## src/rtl/ws2812b_frame_sequencer_pkg.sv

```systemverilog
// Shared definitions for the ws2812b frame sequencer slice.
// Contents: register map addresses, CTRL bit positions, FSM state type,
// field widths and a palette address helper.
package ws2812b_pkg;

    localparam logic [3:0] REG_CTRL = 4'h0;
    localparam logic [3:0] REG_LEN  = 4'h1;
    localparam logic [3:0] REG_IDX  = 4'h2;
    localparam logic [3:0] REG_PIX  = 4'h3;
    localparam logic [3:0] REG_PAL0 = 4'h4;

    localparam int CTRL_START = 0;
    localparam int CTRL_AUTO  = 1;
    localparam int CTRL_ABORT = 2;

    localparam int IDX_W     = 6;   // frame buffer pointer / LEN width
    localparam int PIX_W     = 2;   // palette index per LED
    localparam int COLOR_W   = 24;  // GRB colour
    localparam int PAL_BYTES = 12;  // 4 entries x {G,R,B}

    typedef enum logic [2:0] {
        ST_IDLE,
        ST_LOAD,
        ST_SEND,
        ST_WAITRDY,
        ST_GAP
    } state_t;

    // Byte offset of the G byte of palette entry p (3*p).
    function automatic logic [3:0] pal_base(input logic [PIX_W-1:0] p);
        return {1'b0, p, 1'b0} + {2'b00, p};
    endfunction

endpackage

```

## src/rtl/ws2812b_frame_sequencer_if.sv

```systemverilog
// Bus and pixel-stream interfaces of the ws2812b frame sequencer.
//  ws2812b_bus_if : TinyQV byte bus (address, data_write, data_in, data_out);
//                   master = CPU side, slave = sequencer.
//  ws2812b_px_if  : pixel stream (px_data, px_valid, px_latch, px_ready);
//                   master = sequencer, slave = serializer core.
interface ws2812b_bus_if;
    logic [3:0] address;
    logic       data_write;
    logic [7:0] data_in;
    logic [7:0] data_out;

    modport master (output address, data_write, data_in, input data_out);
    modport slave  (input address, data_write, data_in, output data_out);
endinterface

interface ws2812b_px_if;
    logic [ws2812b_pkg::COLOR_W-1:0] px_data;
    logic                            px_valid;
    logic                            px_latch;
    logic                            px_ready;

    modport master (output px_data, px_valid, px_latch, input px_ready);
    modport slave  (input px_data, px_valid, px_latch, output px_ready);
endinterface

```

## src/rtl/ws2812b_frame_sequencer_frame_store.sv

```systemverilog
// Frame buffer (2-bit palette index per LED) plus 4-entry GRB palette.
// Ports:
//  clk, rst_n            clock, async active-low reset (clears all storage)
//  fb_we/fb_waddr/fb_wdata   bus write into frame buffer
//  fb_raddr -> fb_rdata      bus read of frame buffer
//  pal_we/pal_addr/pal_wdata bus write of palette byte (0..11)
//  pal_addr -> pal_rdata     bus read of palette byte
//  pix_ptr -> pix_color      combinational pixel lookup for the sequencer
module ws2812b_frame_store
    import ws2812b_pkg::*;
#(
    parameter int NUM_LEDS = 16
) (
    input  logic               clk,
    input  logic               rst_n,
    input  logic               fb_we,
    input  logic [IDX_W-1:0]   fb_waddr,
    input  logic [PIX_W-1:0]   fb_wdata,
    input  logic [IDX_W-1:0]   fb_raddr,
    output logic [PIX_W-1:0]   fb_rdata,
    input  logic               pal_we,
    input  logic [3:0]         pal_addr,
    input  logic [7:0]         pal_wdata,
    output logic [7:0]         pal_rdata,
    input  logic [IDX_W-1:0]   pix_ptr,
    output logic [COLOR_W-1:0] pix_color
);

    localparam int AW = (NUM_LEDS > 1) ? $clog2(NUM_LEDS) : 1;

    logic [PIX_W-1:0] fb  [NUM_LEDS];
    logic [7:0]       pal [PAL_BYTES];
    logic [PIX_W-1:0] code;
    logic [3:0]       base;

    always_ff @(posedge clk or negedge rst_n) begin
        if (!rst_n) begin
            fb  <= '{default: '0};
            pal <= '{default: '0};
        end else begin
            // IDX may be programmed beyond the buffer; such writes are dropped.
            if (fb_we && (32'(fb_waddr) < NUM_LEDS))
                fb[fb_waddr[AW-1:0]] <= fb_wdata;
            if (pal_we && (32'(pal_addr) < PAL_BYTES))
                pal[pal_addr] <= pal_wdata;
        end
    end

    always_comb begin
        fb_rdata  = '0;
        pal_rdata = '0;
        code      = '0;
        if (32'(fb_raddr) < NUM_LEDS)
            fb_rdata = fb[fb_raddr[AW-1:0]];
        if (32'(pal_addr) < PAL_BYTES)
            pal_rdata = pal[pal_addr];
        if (32'(pix_ptr) < NUM_LEDS)
            code = fb[pix_ptr[AW-1:0]];
        base      = pal_base(code);
        pix_color = {pal[base], pal[base + 4'd1], pal[base + 4'd2]};
    end

endmodule

```

## src/rtl/ws2812b_frame_sequencer.sv

```systemverilog
// Frame-level controller for the ws2812b serializer core.
// Streams LEN+1 palette-mapped pixels over valid/ready when START is written,
// flags the last pixel with px_latch, optionally repeats after GAP_CYCLES.
// Ports:
//  clk, rst_n  clock, async active-low reset
//  bus         TinyQV byte bus slave (register map: CTRL, LEN, IDX, PIX, palette)
//  px          pixel stream master towards the serializer core
module ws2812b_frame_sequencer
    import ws2812b_pkg::*;
#(
    parameter int NUM_LEDS   = 16,
    parameter int GAP_CYCLES = 1024
) (
    input  logic          clk,
    input  logic          rst_n,
    ws2812b_bus_if.slave  bus,
    ws2812b_px_if.master  px
);

    localparam logic [IDX_W-1:0] LAST     = IDX_W'(NUM_LEDS - 1);
    localparam int               GW       = $clog2(GAP_CYCLES + 1);
    localparam logic [GW-1:0]    GAP_LOAD = GW'(GAP_CYCLES - 1);

    state_t             state;
    logic [IDX_W-1:0]   ptr;
    logic [IDX_W-1:0]   len;
    logic [IDX_W-1:0]   idx;
    logic               auto_en;
    logic               done;
    logic               busy;
    logic               abort_pend;
    logic [GW-1:0]      gap_cnt;

    logic               ctrl_wr;
    logic               len_wr;
    logic               idx_wr;
    logic               pix_wr;
    logic               pal_wr;
    logic [3:0]         pal_addr;
    logic [PIX_W-1:0]   fb_rdata;
    logic [7:0]         pal_rdata;
    logic [COLOR_W-1:0] pix_color;

    always_comb begin
        ctrl_wr  = bus.data_write && (bus.address == REG_CTRL);
        len_wr   = bus.data_write && (bus.address == REG_LEN);
        idx_wr   = bus.data_write && (bus.address == REG_IDX);
        pix_wr   = bus.data_write && (bus.address == REG_PIX);
        pal_wr   = bus.data_write && (bus.address >= REG_PAL0);
        pal_addr = bus.address - REG_PAL0;
    end

    ws2812b_frame_store #(
        .NUM_LEDS (NUM_LEDS)
    ) u_store (
        .clk       (clk),
        .rst_n     (rst_n),
        .fb_we     (pix_wr),
        .fb_waddr  (idx),
        .fb_wdata  (bus.data_in[PIX_W-1:0]),
        .fb_raddr  (idx),
        .fb_rdata  (fb_rdata),
        .pal_we    (pal_wr),
        .pal_addr  (pal_addr),
        .pal_wdata (bus.data_in),
        .pal_rdata (pal_rdata),
        .pix_ptr   (ptr),
        .pix_color (pix_color)
    );

    always_ff @(posedge clk or negedge rst_n) begin
        if (!rst_n) begin
            state       <= ST_IDLE;
            ptr         <= '0;
            len         <= LAST;
            idx         <= '0;
            auto_en     <= 1'b0;
            done        <= 1'b0;
            busy        <= 1'b0;
            abort_pend  <= 1'b0;
            gap_cnt     <= '0;
            px.px_data  <= '0;
            px.px_valid <= 1'b0;
            px.px_latch <= 1'b0;
        end else begin
            if (ctrl_wr) begin
                auto_en <= bus.data_in[CTRL_AUTO];
                if (busy && bus.data_in[CTRL_ABORT])
                    abort_pend <= 1'b1;
            end
            if (len_wr)
                len <= (bus.data_in > 8'(NUM_LEDS - 1)) ? LAST : bus.data_in[IDX_W-1:0];
            if (idx_wr)
                idx <= bus.data_in[IDX_W-1:0];
            else if (pix_wr)
                idx <= (idx >= LAST) ? '0 : idx + 1'b1;

            case (state)
                ST_IDLE: begin
                    abort_pend <= 1'b0;
                    if (ctrl_wr && bus.data_in[CTRL_START]) begin
                        done  <= 1'b0;
                        busy  <= 1'b1;
                        ptr   <= '0;
                        state <= ST_LOAD;
                    end
                end
                ST_LOAD: begin
                    px.px_data  <= pix_color;
                    // >= so that lowering LEN below ptr ends the frame on this pixel
                    px.px_latch <= (ptr >= len);
                    px.px_valid <= 1'b1;
                    state       <= ST_SEND;
                end
                ST_SEND: begin
                    if (!px.px_ready) begin
                        px.px_valid <= 1'b0;
                        state       <= ST_WAITRDY;
                    end
                end
                ST_WAITRDY: begin
                    if (px.px_ready) begin
                        if (abort_pend) begin
                            busy  <= 1'b0;
                            state <= ST_IDLE;
                        // the latch flag of the pixel just sent marks frame end,
                        // immune to LEN writes after it was loaded
                        end else if (px.px_latch) begin
                            done <= 1'b1;
                            if (auto_en) begin
                                gap_cnt <= GAP_LOAD;
                                state   <= ST_GAP;
                            end else begin
                                busy  <= 1'b0;
                                state <= ST_IDLE;
                            end
                        end else begin
                            ptr   <= ptr + 1'b1;
                            state <= ST_LOAD;
                        end
                    end
                end
                ST_GAP: begin
                    if (abort_pend || !auto_en) begin
                        busy  <= 1'b0;
                        state <= ST_IDLE;
                    end else if (gap_cnt == '0) begin
                        ptr   <= '0;
                        state <= ST_LOAD;
                    end else begin
                        gap_cnt <= gap_cnt - 1'b1;
                    end
                end
                default: state <= ST_IDLE;
            endcase
        end
    end

    always_comb begin
        bus.data_out = '0;
        case (bus.address)
            REG_CTRL: bus.data_out = {5'b0, auto_en, done, busy};
            REG_LEN:  bus.data_out = {2'b0, len};
            REG_IDX:  bus.data_out = {2'b0, idx};
            REG_PIX:  bus.data_out = {6'b0, fb_rdata};
            default:  bus.data_out = pal_rdata;
        endcase
    end

endmodule
```

## src/flat_wrapper.sv

```systemverilog
// flat-port wrapper written by rule: the top's interface ports become plain ports
module ws2812b_frame_sequencer_flat import ws2812b_pkg::*;
#(
    parameter int NUM_LEDS   = 16,
    parameter int GAP_CYCLES = 1024
)
  (clk, rst_n, bus_address, bus_data_write, bus_data_in, bus_data_out, px_px_data, px_px_valid, px_px_latch, px_px_ready);
  ws2812b_bus_if bus_i ();
  ws2812b_px_if px_i ();
  input  logic clk;
  input  logic rst_n;
  input wire logic [$bits(bus_i.address)-1:0] bus_address;
  input wire logic [$bits(bus_i.data_write)-1:0] bus_data_write;
  input wire logic [$bits(bus_i.data_in)-1:0] bus_data_in;
  output wire logic [$bits(bus_i.data_out)-1:0] bus_data_out;
  output wire logic [$bits(px_i.px_data)-1:0] px_px_data;
  output wire logic [$bits(px_i.px_valid)-1:0] px_px_valid;
  output wire logic [$bits(px_i.px_latch)-1:0] px_px_latch;
  input wire logic [$bits(px_i.px_ready)-1:0] px_px_ready;
  assign bus_i.address = bus_address;
  assign bus_i.data_write = bus_data_write;
  assign bus_i.data_in = bus_data_in;
  assign bus_data_out = bus_i.data_out;
  assign px_px_data = px_i.px_data;
  assign px_px_valid = px_i.px_valid;
  assign px_px_latch = px_i.px_latch;
  assign px_i.px_ready = px_px_ready;
  ws2812b_frame_sequencer #(.NUM_LEDS(NUM_LEDS), .GAP_CYCLES(GAP_CYCLES)) u_core (.clk(clk), .rst_n(rst_n), .bus(bus_i), .px(px_i));
endmodule
```

## config.mk

```make
export PLATFORM = ihp-sg13g2
export DESIGN_NAME = ws2812b_frame_sequencer_flat
export DESIGN_NICKNAME = d
export VERILOG_FILES = /design/src/rtl/ws2812b_frame_sequencer_pkg.sv /design/src/rtl/ws2812b_frame_sequencer_if.sv /design/src/rtl/ws2812b_frame_sequencer_frame_store.sv /design/src/rtl/ws2812b_frame_sequencer.sv /design/src/flat_wrapper.sv
export SDC_FILE = /design/constraint.sdc
export NUM_CORES = 1
export LEC_CHECK = 0
export BUFFER_PORTS_ARGS = -buffer_cell sg13g2_buf_2
export CAP_MARGIN = 10
export CORE_UTILIZATION = 25
export DETAILED_ROUTE_END_ITERATION = 10
export GPL_TIMING_DRIVEN = 1
export PLACE_DENSITY_LB_ADDON = 0.25
export SLEW_MARGIN = 30
export SYNTH_ARGS = -nofsm -noshare
export SYNTH_HDL_FRONTEND = slang
export SYNTH_SLANG_ARGS = --single-unit
```

## constraint.sdc

```tcl
create_clock -name clk -period 1.9 [get_ports clk]
set_input_delay 0.38 -clock clk [delete_from_list [all_inputs] [get_ports clk]]
set_output_delay 0.38 -clock clk [all_outputs]
set_load 0.03 [all_outputs]
```

==> results of run 1 <==
power by group:
part           switching [uW]  internal (uW)
clock network            1290           2510
logic                    1950           1790
registers                 544           6610
worst paths after layout:
path	startpoint	to	slack, ns	cells past startpoint
max	u_core.idx[0]$_DFFE_PN0P_	bus_data_out[0]	0.06	5
min	bus_data_in[1]	u_core.u_store.fb[19]$_DFFE_PN0P_	0.22	2
max reg2reg	u_core.ptr[2]$_DFFE_PN0P_	u_core.px.px_data[14]$_DFFE_PN0P_	0.20	9
min reg2reg	u_core.px.px_data[3]$_DFFE_PN0P_	u_core.px.px_data[3]$_DFFE_PN0P_	0.30	2
max in group asynchronous	rst_n	u_core.u_store.fb[29]$_DFFE_PN0P_	1.04	3
min in group asynchronous	rst_n	u_core.abort_pend$_DFFE_PN0P_	0.29	1
cells by family after synthesis:
logic type | Yosys count | share of synthesized area [%]
flip-flops | 188 | 50.7
AND/OR/NAND/NOR | 217 | 10.5
buffers and inverters | 146 | 5.90
AO/OA/AOI/OAI | 181 | 10.3
multiplexers | 176 | 22.6
layout make-up:
class	count	area, sq um
flip-flops and latches	188	9210
inverters	56	305
clock buffers	49	1500
repair buffers	206	1830
multi-input cells	574	7890
clock inverters	4	21.8
fillers	4684	50500
timing repair:
action | in CTS | in global routing
setup endpoints to repair | 2 | 4
setup buffers | 0 | 1
hold endpoints to repair | 0 | 0
gates resized for setup | 5 | 1
gates cloned | 0 | 0
synth_stat cells (17+ instances only):
library cell / instances
dfrbpq_1: 188
mux2_1: 130
o21ai_1: 70
buf_1: 61
inv_1: 56
nand2_1: 55
nor2_1: 52
mux4_1: 46
a22oi_1: 43
a21oi_1: 34
buf_2: 21
a21o_1: 19
and2_1: 17
critical path, cell delays in order, from the launching register on:
cell	delay, ns
dfrbpq_2	0.26
buf_8	0.11
mux4_1	0.23
mux4_1	0.20
a21o_1	0.15
buf_2	0.12
stage by stage:
stage	util (%)	setup TNS [ns]	setup slack (ns)
floorplan	-	0	0.114
finish	29.1	0	0.0612
global placement	26.9	0	0.0674
global route	29.1	-0.0139	-0.00699
detailed placement	26.9	0	0.0523
CTS	29.1	0	0.0170
layout by cell type, fill, tap and decap left out, drive strengths merged, types with 35 or more instances in the layout:
cell / instances
a21oi: 35
a22oi: 43
buf: 255
dfrbpq: 188
inv: 60
mux2: 130
mux4: 46
nand2: 56
nor2: 53
o21ai: 70
layer usage:
| layer | part of all wire, % | track usage, % | vias up |
|---|---|---|---|
| Metal2 | 51 | 14.3 | 3673 |
| Metal5 | 0.0070 | 0 | - |
| Metal4 | 1.5 | 0 | 2 |
| Metal3 | 48 | 10.5 | 105 |
| Metal1 | - | - | 3790 |
registers in the layout, summed over array words and instances, names as in the netlist, 3 cells and up:
name and count:
u_core.ptr 6, u_core.idx 6, u_core.gap_cnt 11, u_core.u_store.fb 32, u_core.u_store.pal 96, u_core.state 3, u_core.len 4, u_core.px.px_data 24
==> out/qor.yml, run 1 <==
clkLatencyLatePin_ns: 0.38
relSlewSlack_pct: 84.3
tap_cells: 0
drtIter0Drc: 509
crit_type: "register to primary output"
grt_usage_pct: 6.11
post_dp_cell_area_sq_um: 19200
yosys_most_used_dff: "dfrbpq_1"
cts_max_path_buffers: 3
root_buffer: "buf_8"
synth_warnings: 1
synth_top_area_share_pct: 50.7
hold_path_class: "input port to register"
drt_first_pass_iters: 5
wl_metal4_microns: 626
area_growth_pct: 14.2
viasPerCell: 7.03
cap_viol_max_count: 0
powerDensity_nw_per_um2: 707
skew_ns: 0.00594
hold_viol: 0
die_h_microns: 305
wl_metal3_microns: 20500
drtAntennaViolNets: 0
violations: "max-fanout violations"
grt_max_degree: 17
postCtsHoldBufs: 0
dpl.cell_count: 1023
critPathLaunchType: "register"
routed_wirelength_microns: 43000
finalSetupViolCount: 0
clock-sinks: 188
synthTopCellsByArea: "dfrbpq_1 (51%), mux2_1 (13%), mux4_1 (9.6%), o21ai_1 (3.5%), a22oi_1 (2.6%)"
synth_nets: 924
status: "finished, violations left"
postSynthCellCount: 908
dp_hpwl_microns: 33200
cp_max_fo: 5
fin_crit_ns: 1.84
cp.required_ns: 1.52
drive_gt1_share_pct: 13.2
avgSynthCellArea_sq_um: 20.0
syn-cell-area_sq_um: 18200
synth_area_leader_cell: "dfrbpq_1"
slew_violations: 0
gp_congestion: 0.461
tightest_slew_ns: 0.393
peakVddDrop_uv: 18500
finalNonFillerCells: 1077
cts_made_buffers: 49
overflow: 0
synth_cell_types: 34
ys_seq_area_share_pct: 50.7
die_w_microns: 305
period_share_pct: 96.8
grt_antenna_before_repair: 0
drc_errors: 0
post_drt_wl_per_cell_microns: 39.9
metal2Wirelength_microns: 21900
grt_pass1_vias: 8240
clk_pin_slew_ns: 0.03
fp.coreArea_sq_um: 71300
die_area_sq_um: 92800
whs_ns: 0.222
nets: 1091
vias: 7570
start_util_pct: 25.5
diodes: 0
port_buffers: 49
final_area_sq_um: 20800
ys_ff_latch: 188
cts_max_level: 5
io_pins: 50
core.rowCount: 70
critPathCaptureType: "primary output"
grt_first_pass_wirelength_microns: 64300
cts_tree: "built"
leakagePower_uw: 3.28
max_freq_mhz: 544
arrival_ns: 1.46
drv_fanout: 1
totalPowerFinal_uw: 14700
Note: power is estimated with default switching activity, not from simulation.
==> inputs of run 2 (changes only) <==
==> constraint.sdc (replaced) <==
create_clock -name clk -period 1.9 [get_ports clk]
set_input_delay 0.095 -clock clk [delete_from_list [all_inputs] [get_ports clk]]
set_output_delay 0.095 -clock clk [all_outputs]
set_load 0.03 [all_outputs]
==> out/qor.yml, run 2 (synthesis results as in run 1) <==
violations: "max-fanout violations"
mostFrequentLayoutCells: "dfrbpq_1 (188), mux2_1 (130), buf_1 (107)"
r2r_slack_ns: 0.12
cts_made_buffers: 49
rsz0062_at_grt: "false"
peakVddDrop_uv: 11200
cts_tree: "built"
critPathCaptureType: "primary output"
post_drt_wl_per_cell_microns: 40.5
cp.depth: 5
dpl.cell_count: 997
area_growth_pct: 13.2
cap_viol_max_count: 0
crit_type: "register to primary output"
max_freq_mhz: 557
core.rowCount: 70
arrival_ns: 1.70
grt_usage_pct: 6.04
overflow: 0
metal2Wirelength_microns: 20900
tightest_slew_ns: 0.488
routed_wirelength_microns: 42900
whs_ns: 0.0576
cp.required_ns: 1.80
die_h_microns: 305
wl_metal4_microns: 1060
start_util_pct: 25.5
crit_buf_inv: 2
finalSetupViolCount: 0
path_delay_family: "multiplexers"
clk_pin_slew_ns: 0.03
skew_ns: 0.0121
regMostFlops: "u_core.u_store.pal"
slew_violations: 0
root_buffer: "buf_8"
drtIter0Drc: 386
final_common_cell: "dfrbpq_1"
nets: 1073
drtAntennaViolNets: 0
cts_max_level: 5
grt_first_pass_wirelength_microns: 63400
critPathLaunchType: "register"
grt_pass1_vias: 8182
ff2ff_path_depth: 8
grt_antenna_before_repair: 0
diodes: 0
vias: 7507
io_pins: 50
gp_congestion: 0.459
status: "finished, violations left"
port_buffers: 49
fp.coreArea_sq_um: 71300
period_share_pct: 94.4
crit_path_start: "u_core.idx[0]$_DFFE_PN0P_"
top_regs: "u_core.u_store.pal x96, u_core.u_store.fb x32, u_core.px.px_data x24"
hold_viol: 0
clkLatencyLatePin_ns: 0.38
drt_first_pass_iters: 4
crit_path_end: "bus_data_out[0]"
clock-sinks: 188
viasPerCell: 7.09
relSlewSlack_pct: 80.5
wl_metal3_microns: 20900
postCtsSetupBuffers: 0
cp_max_fo: 7
cp_cell_sequence: "buf_2, mux4_1, mux4_1, a21o_1, buf_2"
fin_crit_ns: 1.79
fin_tns_setup_ns: 0
slowest_delay_ns: 0.36
die_w_microns: 305
dr.max_layer_used: "Metal4"
dp_hpwl_microns: 32800
drc_errors: 0
r2r_end: "u_core.px.px_data[8]$_DFFE_PN0P_"
leakagePower_uw: 3.29
tap_cells: 0
drv_fanout: 1
cts_max_path_buffers: 3
finalNonFillerCells: 1059
largest_register_ff_count: 96
die_area_sq_um: 92800
drive_gt1_share_pct: 12.1
crit_slowest_cell: "dfrbpq_1"
powerDensity_nw_per_um2: 706
hold_path_class: "input port to register"
r2r_start: "u_core.ptr[2]$_DFFE_PN0P_"
grt_max_degree: 17
-- run 2: cell count changes in the layout (fill, tap and decap cells not counted), sizes merged --
cell         delta
dlygate4sd3     +9
buf            -27
-- run 2: tightest hold or removal path, delay by kind of cell --
kind | cells | cell delay, ns
AOI/OAI and AO/OA | 1 | 0.08
buffers and inverters | 1 | 0.10
and+or+nand+nor | 1 | 0.12
-- run 2: area by class of cell --
class                           count  area [sq um]
Clock inverter                      4          21.8
Clock buffer                       49          1500
Sequential cell                   188          9210
Timing Repair Buffer              188          1630
Fill cell                        4679         50700
Multi-Input combinational cell    574          7900
Inverter                           56           305
-- run 2: how the worst min path moves through the flow --
stage                                       start                             to  slack (ns)  depth (start not counted)
floorplan                                   rst_n  u_core.abort_pend$_DFFE_PN0P_        0.19                          0
global placement    u_core.gap_cnt[5]$_DFFE_PN0P_  u_core.gap_cnt[5]$_DFFE_PN0P_        0.29                          1
detailed placement  u_core.gap_cnt[5]$_DFFE_PN0P_  u_core.gap_cnt[5]$_DFFE_PN0P_        0.29                          1
CTS                                bus_address[1]      u_core.idx[4]$_DFFE_PN0P_        0.02                          3
global route                       bus_address[1]      u_core.idx[4]$_DFFE_PN0P_        0.06                          3
finish                             bus_address[1]      u_core.idx[4]$_DFFE_PN0P_        0.06                          3
-- run 2: repair_timing --
item	4_1_cts	5_1_grt
endpoints found under the hold margin	25	0
hold buffers	9	0
endpoints found under the setup margin	0	8
gates resized for setup	0	2
-- run 2: through the flow --
stage / cell area [sq um] / util, % / power [uW] / setup slack (ns)
final: 20600 / 28.9 / 14500 / 0.106
after global placement: 18900 / 26.5 / 10800 / 0.146
after global routing: 20600 / 28.9 / 15200 / 0.00469
after detailed placement: 18900 / 26.5 / 10800 / 0.142
after floorplan: 18200 / - / 9600 / 0.463
after CTS: 20600 / 28.9 / 14600 / 0.0842
-- run 2: power breakdown --
| group | internal [uW] | switching (uW) |
|---|---|---|
| Combinational | 1680 | 1890 |
| Clock | 2510 | 1280 |
| Sequential | 6610 | 554 |
| Total | 10800 | 3720 |
-- run 2: layer usage --
layer	vias up	track usage (%)
Metal1	3744	-
Metal2	3661	13.8
Metal3	102	10.6
Metal4	0	0.0503
Metal5	-	0
